This design was run with a modified .lib file in place of the original IHP SG13G2 PDK's. Gate delays, capacitances and power were changed (see the excerpt below), so these are not the results of the original IHP SG13G2. The PDK's .lef, .gds and wire RC files are unchanged.

### src/rtl/operand_fetch_stage_pkg.sv
// Shared definitions for the operand-fetch stage: opcode classes, instruction
// field positions and the per-opcode read/write classification helpers.
package operand_fetch_stage_pkg;

    localparam int NUM_REGS  = 16;
    localparam int REG_IDX_W = 4;

    localparam logic [3:0] OP_NOP    = 4'h0;
    localparam logic [3:0] OP_BRANCH = 4'hD;
    localparam logic [3:0] OP_LOADI  = 4'hE;

    localparam int OPC_MSB = 15;
    localparam int OPC_LSB = 12;
    localparam int RD_MSB  = 11;
    localparam int RD_LSB  = 8;
    localparam int RS1_MSB = 7;
    localparam int RS1_LSB = 4;
    localparam int RS2_MSB = 3;
    localparam int RS2_LSB = 0;
    localparam int IMM_MSB = 7;
    localparam int IMM_LSB = 0;

    // R-type and BRANCH read both sources; NOP and LOADI read none.
    function automatic logic uses_rs(input logic [3:0] op);
        return (op != OP_NOP) && (op != OP_LOADI);
    endfunction

    function automatic logic writes_rd(input logic [3:0] op);
        return (op != OP_NOP) && (op != OP_BRANCH);
    endfunction

endpackage

### src/rtl/operand_fetch_stage_scoreboard.sv
// Pending-write scoreboard: one bit per register, set on issue of a writer,
// cleared on writeback; a set and clear to the same index leaves the bit set.
module operand_fetch_stage_scoreboard
    import operand_fetch_stage_pkg::*;
(
    input  logic                 i_clk,
    input  logic                 i_rst,
    input  logic                 i_set_en,
    input  logic [REG_IDX_W-1:0] i_set_idx,
    input  logic                 i_clr_en,
    input  logic [REG_IDX_W-1:0] i_clr_idx,
    output logic [NUM_REGS-1:0]  o_pend
);

    logic [NUM_REGS-1:0] r_pend;
    logic [NUM_REGS-1:0] w_set_mask;
    logic [NUM_REGS-1:0] w_clr_mask;

    always_comb begin
        w_set_mask = '0;
        w_clr_mask = '0;
        if (i_set_en) w_set_mask[i_set_idx] = 1'b1;
        if (i_clr_en) w_clr_mask[i_clr_idx] = 1'b1;
    end

    always_ff @(posedge i_clk or posedge i_rst) begin
        if (i_rst) begin
            r_pend <= '0;
        end else begin
            r_pend <= (r_pend & ~w_clr_mask) | w_set_mask;
        end
    end

    assign o_pend = r_pend;

endmodule

### src/rtl/operand_fetch_stage.sv
// Decode/operand-fetch stage: drives register file read addresses, bypasses
// same-cycle writeback, stalls on RAW/WAW hazards and registers operands.
module operand_fetch_stage
    import operand_fetch_stage_pkg::*;
#(
    parameter int W = 16
) (
    input  logic         i_clk,
    input  logic         i_reset_asynchronous,
    input  logic         i_in_valid,
    output logic         o_in_ready,
    input  logic [15:0]  i_in_instr,
    output logic [3:0]   o_rf_read_address0,
    output logic [3:0]   o_rf_read_address1,
    input  logic [W-1:0] i_rf_read_data0,
    input  logic [W-1:0] i_rf_read_data1,
    input  logic         i_wb_enable,
    input  logic [3:0]   i_wb_address,
    input  logic [W-1:0] i_wb_data,
    output logic         o_out_valid,
    input  logic         i_out_ready,
    output logic [3:0]   o_out_opcode,
    output logic [3:0]   o_out_rd,
    output logic         o_out_writes_rd,
    output logic [W-1:0] o_out_operand_a,
    output logic [W-1:0] o_out_operand_b
);

    logic [3:0]          w_op;
    logic [3:0]          w_rd;
    logic [3:0]          w_rs1;
    logic [3:0]          w_rs2;
    logic [7:0]          w_imm8;
    logic                w_uses;
    logic                w_writes;
    logic                w_fwd0;
    logic                w_fwd1;
    logic                w_wb_rd;
    logic [W-1:0]        w_src_a;
    logic [W-1:0]        w_src_b;
    logic [W-1:0]        w_operand_a;
    logic [W-1:0]        w_operand_b;
    logic [NUM_REGS-1:0] w_pend;
    logic                w_raw;
    logic                w_waw;
    logic                w_stall;
    logic                w_issue;

    logic                r_out_valid;
    logic [3:0]          r_out_opcode;
    logic [3:0]          r_out_rd;
    logic                r_out_writes_rd;
    logic [W-1:0]        r_out_operand_a;
    logic [W-1:0]        r_out_operand_b;

    assign w_op   = i_in_instr[OPC_MSB:OPC_LSB];
    assign w_rd   = i_in_instr[RD_MSB:RD_LSB];
    assign w_rs1  = i_in_instr[RS1_MSB:RS1_LSB];
    assign w_rs2  = i_in_instr[RS2_MSB:RS2_LSB];
    assign w_imm8 = i_in_instr[IMM_MSB:IMM_LSB];

    assign w_uses   = uses_rs(w_op);
    assign w_writes = writes_rd(w_op);

    assign o_rf_read_address0 = w_rs1;
    assign o_rf_read_address1 = w_rs2;

    // Writeback in flight this cycle is newer than what the register file returns.
    assign w_fwd0  = i_wb_enable && (i_wb_address == w_rs1);
    assign w_fwd1  = i_wb_enable && (i_wb_address == w_rs2);
    assign w_wb_rd = i_wb_enable && (i_wb_address == w_rd);

    assign w_src_a = w_fwd0 ? i_wb_data : i_rf_read_data0;
    assign w_src_b = w_fwd1 ? i_wb_data : i_rf_read_data1;

    always_comb begin
        w_operand_a = '0;
        w_operand_b = '0;
        if (w_op == OP_LOADI) begin
            w_operand_b = W'(w_imm8);
        end else if (w_uses) begin
            w_operand_a = w_src_a;
            w_operand_b = w_src_b;
        end
    end

    assign w_raw   = w_uses && ((w_pend[w_rs1] && !w_fwd0) || (w_pend[w_rs2] && !w_fwd1));
    assign w_waw   = w_writes && w_pend[w_rd] && !w_wb_rd;
    assign w_stall = w_raw || w_waw;

    assign o_in_ready = !w_stall && (!r_out_valid || i_out_ready);
    assign w_issue    = i_in_valid && o_in_ready;

    operand_fetch_stage_scoreboard u_sb (
        .i_clk     (i_clk),
        .i_rst     (i_reset_asynchronous),
        .i_set_en  (w_issue && w_writes),
        .i_set_idx (w_rd),
        .i_clr_en  (i_wb_enable),
        .i_clr_idx (i_wb_address),
        .o_pend    (w_pend)
    );

    always_ff @(posedge i_clk or posedge i_reset_asynchronous) begin
        if (i_reset_asynchronous) begin
            r_out_valid     <= 1'b0;
            r_out_opcode    <= '0;
            r_out_rd        <= '0;
            r_out_writes_rd <= 1'b0;
            r_out_operand_a <= '0;
            r_out_operand_b <= '0;
        end else if (w_issue) begin
            r_out_valid     <= 1'b1;
            r_out_opcode    <= w_op;
            r_out_rd        <= w_rd;
            r_out_writes_rd <= w_writes;
            r_out_operand_a <= w_operand_a;
            r_out_operand_b <= w_operand_b;
        end else if (i_out_ready) begin
            r_out_valid <= 1'b0;
        end
    end

    assign o_out_valid     = r_out_valid;
    assign o_out_opcode    = r_out_opcode;
    assign o_out_rd        = r_out_rd;
    assign o_out_writes_rd = r_out_writes_rd;
    assign o_out_operand_a = r_out_operand_a;
    assign o_out_operand_b = r_out_operand_b;

endmodule
### config.mk
export PLATFORM = ihp-sg13g2
export DESIGN_NAME = operand_fetch_stage
export DESIGN_NICKNAME = d
export VERILOG_FILES = /design/src/rtl/operand_fetch_stage_pkg.sv /design/src/rtl/operand_fetch_stage_scoreboard.sv /design/src/rtl/operand_fetch_stage.sv
export SDC_FILE = /design/constraint.sdc
export NUM_CORES = 1
export LEC_CHECK = 0
export ABC_AREA = 1
export BUFFER_PORTS_ARGS = -buffer_cell sg13g2_buf_4
export CORE_MARGIN = 25
export CORE_UTILIZATION = 55
export CTS_BUF_LIST = sg13g2_buf_2 sg13g2_buf_4 sg13g2_buf_8
export CTS_CLUSTER_SIZE = 6
export DETAILED_ROUTE_END_ITERATION = 12
export LIB_FILES = /design/modified/sg13g2_stdcell_typ_1p20V_25C.lib
export PLACE_DENSITY = 0.86
export SLEW_MARGIN = 30
export SYNTH_ARGS = -nofsm -noshare
export SYNTH_HDL_FRONTEND = slang
export SYNTH_SLANG_ARGS = --single-unit
### constraint.sdc
create_clock -name i_clk -period 2.63 [get_ports i_clk]
set_input_delay 0.3945 -clock i_clk [delete_from_list [all_inputs] [get_ports i_clk]]
set_output_delay 0.3945 -clock i_clk [all_outputs]
set_load 0.03 [all_outputs]
### ihp-sg13g2_excerpts/config.mk
# Excerpt of ihp-sg13g2/config.mk
# The design's config.mk overrides what is set with ?=.
export DONT_USE_CELLS += \
sg13g2_lgcp_1 \
sg13g2_sighold \
sg13g2_slgcp_1 \
sg13g2_dfrbp_2
export CORE_MARGIN ?= 17.5
export PLACE_DENSITY ?= 0.65
export MIN_ROUTING_LAYER    ?= Metal2
export MAX_ROUTING_LAYER    ?= Metal5
### ihp-sg13g2_excerpts/tech.lef
# Excerpt of ihp-sg13g2/lef/sg13g2_tech.lef
LAYER Metal2
  TYPE ROUTING ;
  DIRECTION VERTICAL ;
  PITCH 0.48 ;
  WIDTH 0.20 ;
END Metal2
LAYER Metal3
  TYPE ROUTING ;
  DIRECTION HORIZONTAL ;
  PITCH 0.42 ;
  WIDTH 0.20 ;
END Metal3
LAYER Metal4
  TYPE ROUTING ;
  DIRECTION VERTICAL ;
  PITCH 0.48 ;
  WIDTH 0.20 ;
END Metal4
LAYER Metal5
  TYPE ROUTING ;
  DIRECTION HORIZONTAL ;
  PITCH 0.42 ;
  WIDTH 0.20 ;
END Metal5
# Excerpt of ihp-sg13g2/lef/sg13g2_stdcell.lef
SITE CoreSite
  CLASS CORE ;
  SIZE 0.48 BY 3.78 ;
END CoreSite
### ihp-sg13g2_excerpts/setRC.tcl
# Excerpt of ihp-sg13g2/setRC.tcl
# Resistance in kohm and capacitance in pF, per um of wire. Final timing uses extracted values instead.
set_layer_rc -layer Metal2 -resistance 2.53519E-03 -capacitance 1.69121E-04
set_layer_rc -layer Metal3 -resistance 1.54329E-03 -capacitance 1.82832E-04
set_layer_rc -layer Metal4 -resistance 6.31424E-04 -capacitance 1.66454E-04
set_layer_rc -layer Metal5 -resistance 6.84051E-04 -capacitance 8.57431E-05
set_wire_rc -signal -resistance 2.07259E-03 -capacitance 1.73072E-04
set_wire_rc -clock -resistance 2.48603E-03 -capacitance 1.44812E-04
### ihp-sg13g2_excerpts/modified/cells.lib
/* modified .lib: these are not the original PDK's values */
/* An excerpt, not the whole library; the values are the modified ones that the flow read. Cells:
   for some kinds of gate, the type with the most instances after synthesis of run 1. Some cells of
   the worst setup path after synthesis of run 1 are included. Some of that path's arcs have their
   delay table, with only the index points near the path's slews and loads. Of an arc's conditions,
   only those that set its delay on the path are kept. Further tables are examples, with their first
   few index points only. Other cells, attributes and tables are omitted. */
/* /design/modified/sg13g2_stdcell_typ_1p20V_25C.lib (modified) */
library (sg13g2_stdcell_typ_1p20V_25C) {
  delay_model : table_lookup;
  capacitive_load_unit (1,pf);
  leakage_power_unit : "1pW";
  time_unit : "1ns";
  voltage_unit : "1V";
  nom_voltage : 1.2;
  power_lut_template (POWER_7x7ds1) {
    variable_1 : input_transition_time;
    variable_2 : total_output_net_capacitance;
  }
  lu_table_template (TIMING_DELAY_7x7ds1) {
    variable_1 : input_net_transition;
    variable_2 : total_output_net_capacitance;
  }
  power_lut_template (passive_POWER_7x1ds1) {
    variable_1 : input_transition_time;
  }
  cell (sg13g2_a21oi_1) {
    area : 9.072;
    cell_leakage_power : 147.675;
    pin (Y) {
      direction : "output";
      function : "!((A1*A2)+B1)";
      timing () {
        related_pin : "A1";
        timing_sense : negative_unate;
        timing_type : combinational;
        cell_rise (TIMING_DELAY_7x7ds1) {
          index_1 ("0.0186, 0.0966, 0.174");
          index_2 ("0.001, 0.0234, 0.039");
          values ( \
            "0.0614524, 0.234101, 0.352044", \
            "0.0951686, 0.276622, 0.395121", \
            "0.113625, 0.312372, 0.432379" \
          );
        }
      }
      internal_power () {
        related_pin : "B1";
        rise_power (POWER_7x7ds1) {
          index_1 ("0.0186, 0.0966, 0.174");
          index_2 ("0.001, 0.0234");
          values ( \
            "0.00260164, 0.00312072", \
            "0.00253268, 0.00283201", \
            "0.00271133, 0.0027432" \
          );
        }
      }
    }
    pin (A1) {
      direction : "input";
      capacitance : 0.00358656;
    }
    pin (A2) {
      direction : "input";
      capacitance : 0.00362889;
    }
    pin (B1) {
      direction : "input";
      capacitance : 0.00342517;
    }
  }
  cell (sg13g2_and2_1) {
    area : 9.072;
    cell_leakage_power : 178.893;
    pin (X) {
      direction : "output";
      function : "(A*B)";
      timing () {
        related_pin : "A";
        timing_sense : positive_unate;
        timing_type : combinational;
        cell_rise (TIMING_DELAY_7x7ds1) {
          index_1 ("0.0186, 0.0966");
          index_2 ("0.001, 0.0234, 0.039");
          values ( \
            "0.0603307, 0.122925, 0.162694", \
            "0.0896234, 0.153103, 0.192804" \
          );
        }
      }
    }
    pin (A) {
      direction : "input";
      capacitance : 0.00277139;
    }
    pin (B) {
      direction : "input";
      capacitance : 0.00276437;
    }
  }
  cell (sg13g2_buf_1) {
    area : 7.2576;
    cell_leakage_power : 126.865;
    pin (X) {
      direction : "output";
      function : "A";
    }
    pin (A) {
      direction : "input";
      capacitance : 0.0028066;
    }
  }
  cell (sg13g2_buf_4) {
    area : 14.5152;
    pin (X) {
      direction : "output";
      function : "A";
      timing () {
        related_pin : "A";
        timing_sense : positive_unate;
        timing_type : combinational;
        cell_rise (TIMING_DELAY_7x7ds1) {
          index_1 ("0.0186, 0.0966");
          index_2 ("0.001, 0.0936");
          values ( \
            "0.089287, 0.184555", \
            "0.141828, 0.238586" \
          );
        }
      }
    }
    pin (A) {
      direction : "input";
      capacitance : 0.00459067;
    }
  }
  cell (sg13g2_dfrbpq_1) {
    area : 48.9888;
    cell_leakage_power : 827.036;
    pin (Q) {
      direction : "output";
      function : "IQ";
      timing () {
        related_pin : "CLK";
        timing_sense : non_unate;
        timing_type : rising_edge;
        cell_rise (TIMING_DELAY_7x7ds1) {
          index_1 ("0.0186, 0.0966");
          index_2 ("0.001, 0.0234");
          values ( \
            "0.218837, 0.310178", \
            "0.271436, 0.363583" \
          );
        }
      }
    }
    pin (CLK) {
      direction : "input";
      capacitance : 0.00310204;
      internal_power () {
        rise_power (passive_POWER_7x1ds1) {
          index_1 ("0.0186, 0.0966");
          values ( \
            "0.0131457, 0.012686" \
          );
        }
      }
    }
    pin (D) {
      direction : "input";
      capacitance : 0.00158997;
    }
    pin (RESET_B) {
      direction : "input";
      capacitance : 0.00569706;
    }
    ff (IQ,IQN) {
      clear : "RESET_B'";
      clocked_on : "CLK";
      next_state : "D";
    }
  }
  cell (sg13g2_inv_1) {
    area : 5.4432;
    cell_leakage_power : 56.0728;
    pin (Y) {
      direction : "output";
      function : "!(A)";
    }
    pin (A) {
      direction : "input";
      capacitance : 0.0030395;
    }
  }
  cell (sg13g2_inv_2) {
    area : 7.2576;
    pin (Y) {
      direction : "output";
      function : "!(A)";
      timing () {
        related_pin : "A";
        timing_sense : negative_unate;
        timing_type : combinational;
        cell_rise (TIMING_DELAY_7x7ds1) {
          index_1 ("0.0186, 0.0966, 0.174");
          index_2 ("0.001, 0.0468");
          values ( \
            "0.0205641, 0.0969474", \
            "0.038713, 0.145723", \
            "0.0475255, 0.184121" \
          );
        }
      }
    }
    pin (A) {
      direction : "input";
      capacitance : 0.00601537;
    }
  }
  cell (sg13g2_mux2_1) {
    area : 18.144;
    cell_leakage_power : 389.216;
    pin (X) {
      direction : "output";
      function : "(!S*A0)+(S*A1)";
      timing () {
        related_pin : "S";
        timing_sense : negative_unate;
        timing_type : combinational;
        when : "(A0 * !A1)";
        cell_fall (TIMING_DELAY_7x7ds1) {
          index_1 ("0.0186, 0.0966");
          index_2 ("0.001, 0.0234");
          values ( \
            "0.130291, 0.192403", \
            "0.161672, 0.223717" \
          );
        }
      }
    }
    pin (A0) {
      direction : "input";
      capacitance : 0.00311422;
    }
    pin (A1) {
      direction : "input";
      capacitance : 0.00323076;
    }
    pin (S) {
      direction : "input";
      capacitance : 0.00565635;
    }
  }
  cell (sg13g2_nand2_1) {
    area : 7.2576;
    cell_leakage_power : 112.119;
    pin (Y) {
      direction : "output";
      function : "!(A*B)";
      timing () {
        related_pin : "B";
        timing_sense : negative_unate;
        timing_type : combinational;
        cell_fall (TIMING_DELAY_7x7ds1) {
          index_1 ("0.0186, 0.0966, 0.174");
          index_2 ("0.001, 0.0234");
          values ( \
            "0.0490853, 0.179445", \
            "0.0835722, 0.231084", \
            "0.10356, 0.274903" \
          );
        }
      }
    }
    pin (A) {
      direction : "input";
      capacitance : 0.0032611;
    }
    pin (B) {
      direction : "input";
      capacitance : 0.00336528;
    }
  }
  cell (sg13g2_nor2_1) {
    area : 7.2576;
    cell_leakage_power : 70.485;
    pin (Y) {
      direction : "output";
      function : "!(A+B)";
      timing () {
        related_pin : "B";
        timing_sense : negative_unate;
        timing_type : combinational;
        cell_rise (TIMING_DELAY_7x7ds1) {
          index_1 ("0.0186, 0.0966");
          index_2 ("0.001, 0.0234");
          values ( \
            "0.030836, 0.146059", \
            "0.0507369, 0.176774" \
          );
        }
      }
      internal_power () {
        related_pin : "B";
        rise_power (POWER_7x7ds1) {
          index_1 ("0.0186, 0.0966, 0.174");
          index_2 ("0.001, 0.0234");
          values ( \
            "0.00255497, 0.00303285", \
            "0.00245955, 0.00274313", \
            "0.0026358, 0.00271783" \
          );
        }
      }
    }
    pin (A) {
      direction : "input";
      capacitance : 0.00346638;
    }
    pin (B) {
      direction : "input";
      capacitance : 0.00332773;
    }
  }
  cell (sg13g2_o21ai_1) {
    area : 9.072;
    cell_leakage_power : 173.497;
    pin (Y) {
      direction : "output";
      function : "!((A1+A2)*B1)";
      timing () {
        related_pin : "A1";
        timing_sense : negative_unate;
        timing_type : combinational;
        cell_rise (TIMING_DELAY_7x7ds1) {
          index_1 ("0.0186, 0.0966");
          index_2 ("0.001, 0.0234, 0.039");
          values ( \
            "0.0735256, 0.24599, 0.364082", \
            "0.104883, 0.281635, 0.400039" \
          );
        }
      }
    }
    pin (A1) {
      direction : "input";
      capacitance : 0.00424815;
    }
    pin (A2) {
      direction : "input";
      capacitance : 0.00420916;
    }
    pin (B1) {
      direction : "input";
      capacitance : 0.00404413;
    }
  }
  cell (sg13g2_or2_1) {
    area : 9.072;
    cell_leakage_power : 104.554;
    pin (X) {
      direction : "output";
      function : "(A+B)";
      timing () {
        related_pin : "A";
        timing_sense : positive_unate;
        timing_type : combinational;
        cell_rise (TIMING_DELAY_7x7ds1) {
          index_1 ("0.0186, 0.0966");
          index_2 ("0.001, 0.0234, 0.039");
          values ( \
            "0.0450934, 0.0978728, 0.132619", \
            "0.0748243, 0.128022, 0.162811" \
          );
        }
      }
    }
    pin (A) {
      direction : "input";
      capacitance : 0.00283906;
    }
    pin (B) {
      direction : "input";
      capacitance : 0.00264169;
    }
  }
  cell (sg13g2_xnor2_1) {
    area : 14.5152;
    cell_leakage_power : 167.5;
    pin (Y) {
      direction : "output";
      function : "!(A^B)";
      timing () {
        related_pin : "A";
        timing_sense : non_unate;
        timing_type : combinational;
        cell_rise (TIMING_DELAY_7x7ds1) {
          index_1 ("0.0186, 0.0966");
          index_2 ("0.001, 0.0234");
          values ( \
            "0.0429729, 0.147268", \
            "0.0647309, 0.172681" \
          );
        }
      }
    }
    pin (A) {
      direction : "input";
      capacitance : 0.00517205;
    }
    pin (B) {
      direction : "input";
      capacitance : 0.00468125;
    }
  }
}
(results with the modified .lib)
# == After elaboration in Yosys (flattened, before gate mapping) ==
# Cells that the tools add are included.
# totals
in_bits,73
latch_bits,0
ramBits,0
output_inout_bits,51
mem_bits_ro,0
wordCells,67
reg_bits,58
n_memories,0
# op_classes
n_reduce_logical,25
n_mul,0
n_mux,20
n_shift,0
add_sub_neg,0
magnitude_cmp,6
n_eq_ne,6
div_mod_pow,0
n_bitwise,3
# ops
cell,n
two-way mux 16 bit,8
"< comparator 4 x 5 -> 1 bit, second input constant",4
AND 16 bit,1
NOT 16 bit,1
OR 16 bit,1
logical AND 1 bit,15
binary-select mux 1 bit (select 4 bit),3
== test 4 bit,3
demux 1 bit (select 4 bit),2
">= comparator 4 x 1 -> 1 bit, second input constant",2
"!= test 4 bit, second input constant",2
two-way mux 1 bit,7
zero test 1 bit,5
"== test 4 bit, second input constant",1
nonzero test 4 bit,1
logical OR 1 bit,3
nonzero test 2 bit,1

# == Logic depth before layout (Yosys ltp) ==
# Gate-level depths: netlist of run 1.
# depth
depth_word,13
ltp_mapped,17
depth_no_buf,15

# == Hierarchy ==
# Synthesis of run 1 repeated with hierarchy kept, for this count alone.
# hier_totals
cells_unflattened,596
hier_area_um2,7573.3
# modules_own_cells
mod,area_per_inst_um2,seq_area_each_um2,n_inst,cells_each
operand_fetch_stage,5791.5,2057.5,1,466
operand_fetch_stage_scoreboard,1781.7,783.8,1,130

# == Worst setup path before layout of run 1 ==
# OpenSTA, ideal clock, no wires.
# synth_path
path_type,input to register
start,input i_wb_address[1]
end,"register r_out_opcode[3], in the netlist o_out_opcode[3]"
required_ps,2458
path_stages,14
setup_time_ps,172
setup_slack_ps,824
arrival_time_ps,1634
path_buffers,4
cell_sequence,buf_4 > inv_2 > nor2_1 > nor3_1 > nand2_1 > nor2_1 > buf_4 > nor3_1 > nor2_1 > nor2b_1 > nor3_2 > buf_8 > buf_8 > mux2_1
# synth_between
elab_chain_cells,10
word_cells_on_any_way,18
cone_classes,3 x eq/ne; 15 x reduce/logical
# synth_lines
element,line_no,rtl
start: declaration,operand_fetch_stage.sv:18,"input logic [3:0] i_wb_address,"
== test 4 bit (on tied branches),"operand_fetch_stage.sv:69, operand_fetch_stage.sv:70",
logical AND 1 bit (on tied branches),"operand_fetch_stage.sv:69, operand_fetch_stage.sv:70",
zero test 1 bit,operand_fetch_stage.sv:87,assign w_raw = w_uses && ((w_pend[w_rs1] && !w_fwd0) || (w_pend[w_rs2] && !w_fwd1));
logical AND 1 bit,operand_fetch_stage.sv:87,
logical OR 1 bit,operand_fetch_stage.sv:87,
logical AND 1 bit,operand_fetch_stage.sv:87,
logical OR 1 bit *,operand_fetch_stage.sv:89,assign w_stall = w_raw || w_waw;
zero test 1 bit *,operand_fetch_stage.sv:91,assign o_in_ready = !w_stall && (!r_out_valid || i_out_ready);
logical AND 1 bit *,operand_fetch_stage.sv:91,
logical AND 1 bit *,operand_fetch_stage.sv:92,assign w_issue = i_in_valid && o_in_ready;
end signal: assignment,operand_fetch_stage.sv:114,r_out_opcode <= w_op;
end: declaration,operand_fetch_stage.sv:50,logic [3:0] r_out_opcode;
# Every way passes the cells marked *; elsewhere a longest branch is shown, timed or not.
# A chain may end at the register's enable or synchronous reset.

# == Final worst setup path of run 1 ==
# layout_path
start,"register u_sb.r_pend[0], in the netlist u_sb.o_pend[0]"
end,"register r_out_operand_b[0], in the netlist o_out_operand_b[0]"
# layout_between
elab_chain_cells,9
word_cells_on_any_way,16
cone_classes,6 x mux; 10 x reduce/logical
# layout_lines
element,line_no,rtl
start: declaration,operand_fetch_stage_scoreboard.sv:15,logic [NUM_REGS-1:0] r_pend;
start signal: assignment,operand_fetch_stage_scoreboard.sv:30,r_pend <= (r_pend & ~w_clr_mask) | w_set_mask;
binary-select mux 1 bit (select 4 bit),operand_fetch_stage.sv:87,
two-way mux 1 bit (not written as such),operand_fetch_stage.sv:87,
logical AND 1 bit,operand_fetch_stage.sv:87,
logical OR 1 bit,operand_fetch_stage.sv:87,
logical AND 1 bit,operand_fetch_stage.sv:87,
logical OR 1 bit *,operand_fetch_stage.sv:89,
zero test 1 bit *,operand_fetch_stage.sv:91,
logical AND 1 bit *,operand_fetch_stage.sv:91,
logical AND 1 bit *,operand_fetch_stage.sv:92,
end signal: assignment,operand_fetch_stage.sv:118,r_out_operand_b <= w_operand_b;
end: declaration,operand_fetch_stage.sv:54,logic [W-1:0] r_out_operand_b;
# Every way passes the cells marked *; elsewhere a longest branch is shown, timed or not. The select of a mux whose other input is x is not followed.

# == Use of the excerpt's cells after synthesis of run 1 ==
# synth_cell_usage
lib_cell,n,area_um2
nor2_1,130,943.5
a21oi_1,87,789.3
inv_1,87,473.6
dfrbpq_1,58,2841.4
nand2_1,27,196.0
o21ai_1,24,217.7
buf_1,14,101.6
buf_4,6,87.1
xnor2_1,4,58.1
inv_2,4,29.0
mux2_1,3,54.4
and2_1,3,27.2
or2_1,2,18.1
other types (11),123,1389.8
all cells,572,7226.7

# == Worst setup path after synthesis of run 1, arc by arc ==
# OpenSTA, ideal clock, no wires.
# synth_path_start
path_type,input to register
port_arrival_ns,0.3945
# synth_arcs
lib_cell,pins,edges,in_slew_ns,fanout,load_pF,arc_delay_ns
buf_4,A->X,fall->fall,0.0000,7,0.0282,0.0912
inv_2,A->Y,fall->rise,0.0449,5,0.0170,0.0569
nor2_1,B->Y,rise->fall,0.0527,1,0.0035,0.0332
nor3_1,A->Y,fall->rise,0.0219,1,0.0035,0.0870
nand2_1,B->Y,rise->fall,0.0738,1,0.0032,0.0878
nor2_1,B->Y,fall->rise,0.0619,1,0.0048,0.0624
buf_4,A->X,rise->rise,0.0571,8,0.0267,0.1419
nor3_1,A->Y,rise->fall,0.0565,1,0.0032,0.0425
nor2_1,B->Y,fall->rise,0.0289,1,0.0034,0.0460
nor2b_1,A->Y,rise->fall,0.0428,2,0.0094,0.0442
nor3_2,C->Y,fall->rise,0.0378,1,0.0108,0.0841
buf_8,A->X,rise->rise,0.0917,9,0.1334,0.1812
buf_8,A->X,rise->rise,0.1006,10,0.0387,0.1386
mux2_1,S->X,rise->fall,0.0454,1,0.0016,0.1427
# synth_path_end
arrival_time_ns,1.6342
required_ns,2.4585
setup_slack_ns,0.8243

(results with the modified .lib)
==> results of run 1 <==
cell usage in the layout, fill, tap and decap left out, drive strengths merged, types with 4 or more instances in the layout:
cell / synthesis / layout
buf: 35 / 196
nor2: 130 / 130
inv: 92 / 92
a21oi: 87 / 87
nor3: 72 / 72
dfrbpq: 58 / 58
nand2: 27 / 27
nor2b: 27 / 27
o21ai: 24 / 24
xnor2: 4 / 4
nand3: 4 / 4
layer usage:
layer   share of wire  routed length [um]  track usage  vias up
Metal3           0.41                8500        0.143      278
Metal5         0.0016                  32            0        -
Metal4          0.080                1650      0.00560        6
Metal2           0.50               10400        0.274     2022
Metal1              -                   -            -     2177
kinds of logic (layout without fill, tap and decap cells):
kind of cell | Yosys count | after routing | synth area share
AOI/OAI and AO/OA | 112 | 112 | 0.141
and+or+nand+nor | 267 | 267 | 0.309
muxes | 3 | 3 | 0.00753
DFF | 58 | 58 | 0.393
xor gates and xnor gates | 5 | 5 | 0.0100
buffers and inverters | 127 | 288 | 0.139
how the worst min path moves through the flow:
stage	start	cells past startpoint	to	slack (ns)
floorplan	o_out_opcode[0]	2	o_out_opcode[0]	0.49
global placement	o_out_operand_a[2]	2	o_out_operand_a[2]	0.39
detailed placement	o_out_rd[2]	2	o_out_rd[2]	0.40
CTS	i_in_instr[14]	2	o_out_opcode[2]	0.15
global route	i_in_instr[14]	2	o_out_opcode[2]	0.13
finish	i_in_instr[14]	2	o_out_opcode[2]	0.15
registers in the layout (all words and copies together), names as in the netlist:
name / count
o_out_opcode: 4
o_out_writes_rd: 1
o_out_operand_a: 16
u_sb.o_pend: 16
o_out_valid: 1
o_out_rd: 4
o_out_operand_b: 16
worst register-to-register path: stages, from the launching register on:
cell	delay (ns)
sg13g2_dfrbpq_1	0.28
sg13g2_inv_1	0.13
sg13g2_nor3_1	0.05
sg13g2_nor2_1	0.06
sg13g2_nor2b_1	0.11
sg13g2_nor2b_1	0.04
sg13g2_nor2_1	0.06
sg13g2_nor2b_1	0.10
sg13g2_nor2b_1	0.04
sg13g2_nor2b_1	0.05
sg13g2_inv_1	0.07
sg13g2_nor3_2	0.11
sg13g2_buf_8	0.16
sg13g2_buf_2	0.17
sg13g2_buf_2	0.14
sg13g2_buf_1	0.21
sg13g2_nor2_1	0.06
sg13g2_a21oi_1	0.13
where the power goes:
| group | switching, uW | total [uW] | internal, uW |
|---|---|---|---|
| Clock | 300 | 1260 | 963 |
| Combinational | 775 | 1680 | 906 |
| Sequential | 165 | 2140 | 1970 |
| Total | 1240 | 5080 | 3840 |
cell type report:
cell class,count,area [sq um]
timing repair buffer,173,2170
clock buffer,23,446
multi-input combinational,387,3380
sequential,58,2840
inverter,92,537
fill,571,3090
metrics by stage:
step	instances	setup slack, ns	area, sq um	hold slack, ns	total power (uW)
2_1_floorplan	572	0.548	7230	0.487	2920
3_3_place_gp	709	0.408	8920	0.393	3780
3_5_place_dp	710	0.122	8930	0.397	3830
4_1_cts	733	0.489	9380	0.145	5090
5_1_grt	733	0.296	9380	0.126	5250
6_report	733	0.483	9380	0.154	5080
==> results by group, run 1 <==
Die
  • Effective utilization at floorplan: 0.580
  • Ports placed on the boundary: 124
  • Die area: 0.0271 sq mm
  • Die height: 165 um
  • Die boundary width: 165 um
  • Tap cell count: 0
  • Number of core rows: 29
  • Core area: 0.0125 sq mm

Timing
  • Transition at the pin with the smallest max-transition slack: 0.321 ns
  • Period minus WS final: 2.15 ns
  • Clock skew after layout: 0.0110 ns
  • Maximum frequency from static timing analysis: 466 MHz
  • RSZ-0062 raised after global routing: false
  • Post-route setup TNS: 0 ns
  • Final Max Slew Viols: 0
  • Period utilization: 0.816
  • Remaining max-slew budget at the tightest pin: 0.872
  • Setup violations, final: 0
  • Number of hold violations in the final report: 0
  • Max-fanout violation count: 1

Synth
  • Yosys warning total: 1
  • Portion of synthesized cell area occupied by the leading cell type: 0.393
  • Flops & latches, synth: 58
  • Cell with the most instances after synthesis: sg13g2_nor2_1
  • Most used standard cells in the synthesized netlist: sg13g2_nor2_1, sg13g2_a21oi_1, sg13g2_inv_1
  • Syn_nets: 645
  • Ranking of synthesized cells by area: sg13g2_dfrbpq_1, sg13g2_nor2_1, sg13g2_a21oi_1, sg13g2_nor3_1, sg13g2_inv_1
  • Post-synthesis instance area: 0.00723 sq mm
  • Netlist cell types: 24
  • Post-synth top area cell: sg13g2_dfrbpq_1
  • Synth Area per Inst: 12.6 sq um
  • Gate count of the mapped netlist: 572
  • Sequential cell area fraction in the yosys report: 0.393
  • Dominant register cell in the synthesized netlist: sg13g2_dfrbpq_1

Detailed routing
  • First-pass iteration count of the detailed router: 4
  • Vias/cell: 6.12
  • Total DRC errors in the routed layout: 0
  • DRC violation total after the first TritonRoute iteration: 373
  • Total routed wirelength: 20.5 mm
  • Routed len/inst: 28.0 um
  • Via count: 4,483
  • Post-route antenna net violation count: 0

CTS
  • Root buffer selected by CTS: sg13g2_buf_4
  • Clock tree from TritonCTS: built
  • Post-CTS Resized: 0
  • Sinks on Clock Net: 58
  • Number of buffers on the longest clock path: 2
  • Setup repair bufs after CTS: 0
  • Post-CTS Hold Fix Bufs: 0
  • Clock buffers created by TritonCTS: 17
  • Clock Latency Late Sink: 0.49 ns
  • Maximum level of the CTS H-tree: 4
  • Clock Pin Slew Worst Setup and Hold Paths: 0.05 ns

Setup path
  • Worst Reg-to-Reg Cells: 17
  • Critical Path Fanout Max: 8
  • CP top delay family: buffers and inverters
  • Crit path from: u_sb.o_pend[0]
  • Critical path's slowest cell: sg13g2_dfrbpq_1
  • Worst R2R Setup Slack: 0.48 ns
  • Data arrival time of the critical path: 2.43 ns
  • Number of logic stages on the critical path including buffering: 17
  • Maximum cell stage delay along the critical path: 0.28 ns
  • Setup CP Type: reg2reg
  • Element type at the critical path end: flip-flop
  • Cell mode on critical path: sg13g2_nor2b_1
  • Capture point of the critical path: o_out_operand_b[0]
  • Element type at the critical path start: flip-flop
  • Beginning of the worst register-to-register path: u_sb.o_pend[0]
  • RR Endpoint: o_out_operand_b[0]
  • Cells along the critical path: inv_1, nor3_1, nor2_1, nor2b_1, nor2b_1, nor2_1, nor2b_1, nor2b_1, nor2b_1, inv_1, nor3_2, buf_8, buf_2, buf_2, buf_1, nor2_1, a21oi_1
  • Critical path buffers and inverters: 6
  • Required time at the worst-slack endpoint: 2.91 ns

GRT
  • Via count of the first global-routing pass: 4,156
  • Wire length of the first global-routing pass: 30.1 mm
  • Grt total ovfl: 0
  • Aggregate global-route resource usage: 0.102
  • Largest net degree at the start of global routing: 17
  • Number of antenna violations at the first check in global routing: 0

Power and ir drop
  • Leak: 0.348 uW
  • Pwr/cell area: 542 mW/mm^2
  • Max rail drop VDD: 10,500 uV

Job
  • Number of maximum-capacitance constraint violations: 0

Min path
  • Worst hold path type: in2reg

Cells and area
  • Share of post-route cells with drive strength above 1: 0.232
  • Antenna cell count: 0
  • Synth-to-layout area growth: 29.8%
  • Fin util: 0.752
  • Total Nets Final: 802

Placed design
  • Final RePlAce weighted congestion: 0.620
  • Port-buffer cells: 123
  • HPWL after DPL: 17.2 mm

Outcome
  • Run status: complete, but fails checks
  • Violated checks: fanout limit
Power figures use the tool's default switching activity.
==> inputs of run 2 (changes only) <==
clock period = 2.2 ns   (was 2.63 ns; I/O delays follow)
(results with the modified .lib)
==> run 2 against run 1 <==
- final cell count unchanged
- flip-flop and latch count unchanged
- worst setup slack worse by 0.32 ns
- largest power group unchanged
- via count down 1.6%
- sequential power up 20%
- clock-buffer cell count unchanged
- power up 19%
- first-iteration DRC count up 20%
- non-clock buffer count unchanged
- die area unchanged
- the run still ends with fanout limit unresolved
==> results by group, run 2 (same netlist as run 1, synthesis figures left out) <==
Placed design
  • Total instance count after detailed placement: 710
  • Final RePlAce weighted congestion: 0.624
  • HPWL after DPL: 16.4 mm
  • Port-buffer cells: 123
  • Worst Setup Slack post-DPL: 0.00798 ns
  • Placement Cell Area: 0.00894 sq mm

Cells and area
  • Final instance area: 0.00938 sq mm
  • Synth-to-layout area growth: 29.8%
  • Most common cell after layout, fill and taps aside: sg13g2_nor2_1
  • Share of post-route cells with drive strength above 1: 0.236
  • Area used by sequential logic in the layout: 0.00284 sq mm
  • Area occupied by multi-input gates: 0.00338 sq mm
  • Non-filler instance count after layout: 733
  • Antenna cell count: 0
  • Most used cells in the layout excluding fill and tap cells: sg13g2_nor2_1, sg13g2_buf_4, sg13g2_inv_1, sg13g2_a21oi_1, sg13g2_nor3_1
  • Total Nets Final: 802
  • Final-layout fill cell count: 559

Die
  • Die boundary width: 165 um
  • Core area: 0.0125 sq mm
  • Tap cell count: 0
  • Effective utilization at floorplan: 0.580
  • Ports placed on the boundary: 124
  • Die height: 165 um
  • Number of core rows: 29
  • Die area: 0.0271 sq mm

Timing
  • Max-fanout violation count: 1
  • RSZ-0062 raised after global routing: false
  • Maximum frequency from static timing analysis: 492 MHz
  • Worst Slack Setup Final: 0.167 ns
  • Remaining max-slew budget at the tightest pin: 0.874
  • Setup violations, final: 0
  • Period utilization: 0.924
  • Number of hold violations in the final report: 0
  • Final Max Slew Viols: 0
  • Transition at the pin with the smallest max-transition slack: 0.317 ns
  • Min Hold Slack: 0.0792 ns
  • Post-route setup TNS: 0 ns
  • Clock skew after layout: 0.00586 ns
  • Period minus WS final: 2.03 ns

Power and ir drop
  • Clock power share: 0.249
  • Reg power frac: 0.422
  • Max rail drop VDD: 7550 uV
  • Net switching power: 1470 uW
  • Fraction of power consumed by combinational cells: 0.329
  • Pwr/cell area: 646 mW/mm^2
  • Leak: 0.351 uW
  • Internal Dissipation: 4590 uW
  • Share of total power consumed by net switching: 0.243

CTS
  • Root buffer selected by CTS: sg13g2_buf_4
  • Post-CTS Resized: 0
  • Clock Latency Late Sink: 0.48 ns
  • Sinks on Clock Net: 58
  • Clock Pin Slew Worst Setup and Hold Paths: 0.05 ns
  • Number of buffers on the longest clock path: 2
  • Clock buffers created by TritonCTS: 17
  • Post-CTS Hold Fix Bufs: 0
  • Maximum level of the CTS H-tree: 4
  • Setup repair bufs after CTS: 0
  • Clock tree from TritonCTS: built

Setup path
  • Data arrival time of the critical path: 1.70 ns
  • Setup CP Type: reg2out
  • Worst R2R Setup Slack: 0.20 ns
  • Maximum cell stage delay along the critical path: 0.27 ns
  • Crit path from: u_sb.o_pend[2]
  • Element type at the critical path end: output port
  • CP top delay family: simple AND/OR/NAND/NOR gates
  • Critical Path Fanout Max: 3
  • Critical path buffers and inverters: 3
  • Cell mode on critical path: sg13g2_nor2b_1
  • Beginning of the worst register-to-register path: u_sb.o_pend[2]
  • Critical path's slowest cell: sg13g2_dfrbpq_1
  • Number of logic stages on the critical path including buffering: 12
  • Cells along the critical path: inv_1, nor3_1, nor2_1, nor2b_1, nor2b_1, nor2_1, nor2b_1, nor2b_1, nor2b_1, inv_1, nor2_1, buf_4
  • Capture point of the critical path: o_in_ready
  • Element type at the critical path start: flip-flop
  • Worst Reg-to-Reg Cells: 16
  • Required time at the worst-slack endpoint: 1.87 ns
  • RR Endpoint: o_out_operand_a[5]

Detailed routing
  • Routed len/inst: 27.1 um
  • Vias/cell: 6.02
  • First-pass iteration count of the detailed router: 4
  • DRC violation total after the first TritonRoute iteration: 447
  • Total routed wirelength: 19.9 mm
  • Via count: 4,412
  • Total DRC errors in the routed layout: 0
  • Post-route antenna net violation count: 0

Outcome
  • Violated checks: fanout limit
  • Run status: complete, but fails checks

Job
  • Number of maximum-capacitance constraint violations: 0

GRT
  • Number of antenna violations at the first check in global routing: 0
  • Grt total ovfl: 0
  • Largest net degree at the start of global routing: 17
  • Wire length of the first global-routing pass: 30.2 mm
  • Via count of the first global-routing pass: 4,273
  • Aggregate global-route resource usage: 0.101

Min path
  • Worst hold path type: in2reg
[run 2: changes by cell type in the layout (fill, tap and decap cells not counted)]
cell,before,now
sg13g2_buf_1,44,41
sg13g2_buf_2,11,14
[run 2: routing by layer]
layer,vias up,global-route usage,routed length [um]
Metal1,2183,-,-
Metal2,2018,0.263,10200
Metal3,209,0.150,8490
Metal4,2,0.00475,1190
Metal5,-,0,0
[run 2: worst register-to-register path, stage by stage (launching register included)]
cell	delay, ns
sg13g2_dfrbpq_1	0.27
sg13g2_inv_1	0.13
sg13g2_nor3_1	0.05
sg13g2_nor2_1	0.05
sg13g2_nor2b_1	0.09
sg13g2_nor2b_1	0.04
sg13g2_nor2_1	0.05
sg13g2_nor2b_1	0.09
sg13g2_nor2b_1	0.03
sg13g2_nor2b_1	0.06
sg13g2_inv_1	0.07
sg13g2_nor3_2	0.13
sg13g2_buf_8	0.17
sg13g2_buf_1	0.17
sg13g2_buf_1	0.24
sg13g2_nor2_1	0.07
sg13g2_a21oi_1	0.11
[run 2: power by group through the flow]
| stage | sequential [uW] | clock, uW | combinational [uW] |
|---|---|---|---|
| 6_report | 2560 | 1510 | 1990 |
| 5_1_grt | 2590 | 1570 | 2120 |
| 2_1_floorplan | 2850 | 0 | 643 |
| 4_1_cts | 2560 | 1510 | 2000 |
| 3_5_place_dp | 2570 | 0 | 1990 |
| 3_3_place_gp | 2560 | 0 | 1950 |
[run 2: worst min-delay path by stage]
stage / from / endpoint / slack [ns] / cells past startpoint
5_1_grt: i_in_instr[14] / o_out_opcode[2] / 0.05 / 2
2_1_floorplan: i_in_instr[15] / o_out_opcode[3] / 0.47 / 1
6_report: i_in_instr[14] / o_out_opcode[2] / 0.08 / 2
4_1_cts: i_in_instr[14] / o_out_opcode[2] / 0.07 / 2
3_5_place_dp: o_out_operand_b[14] / o_out_operand_b[14] / 0.40 / 2
3_3_place_gp: o_out_operand_b[13] / o_out_operand_b[13] / 0.39 / 2
[run 2: metrics by stage]
stage / utilization / power [uW]
floorplan: - / 3490
global placement: 0.716 / 4520
detailed placement: 0.717 / 4560
CTS: 0.752 / 6080
global route: 0.752 / 6280
finish: 0.752 / 6060
[run 2: final cells by class]
type                       instances  area share
timing repair buffer             173       0.232
sequential                        58       0.303
multi-input combinational        387       0.360
clock buffer                      23      0.0476
inverter                          92      0.0572
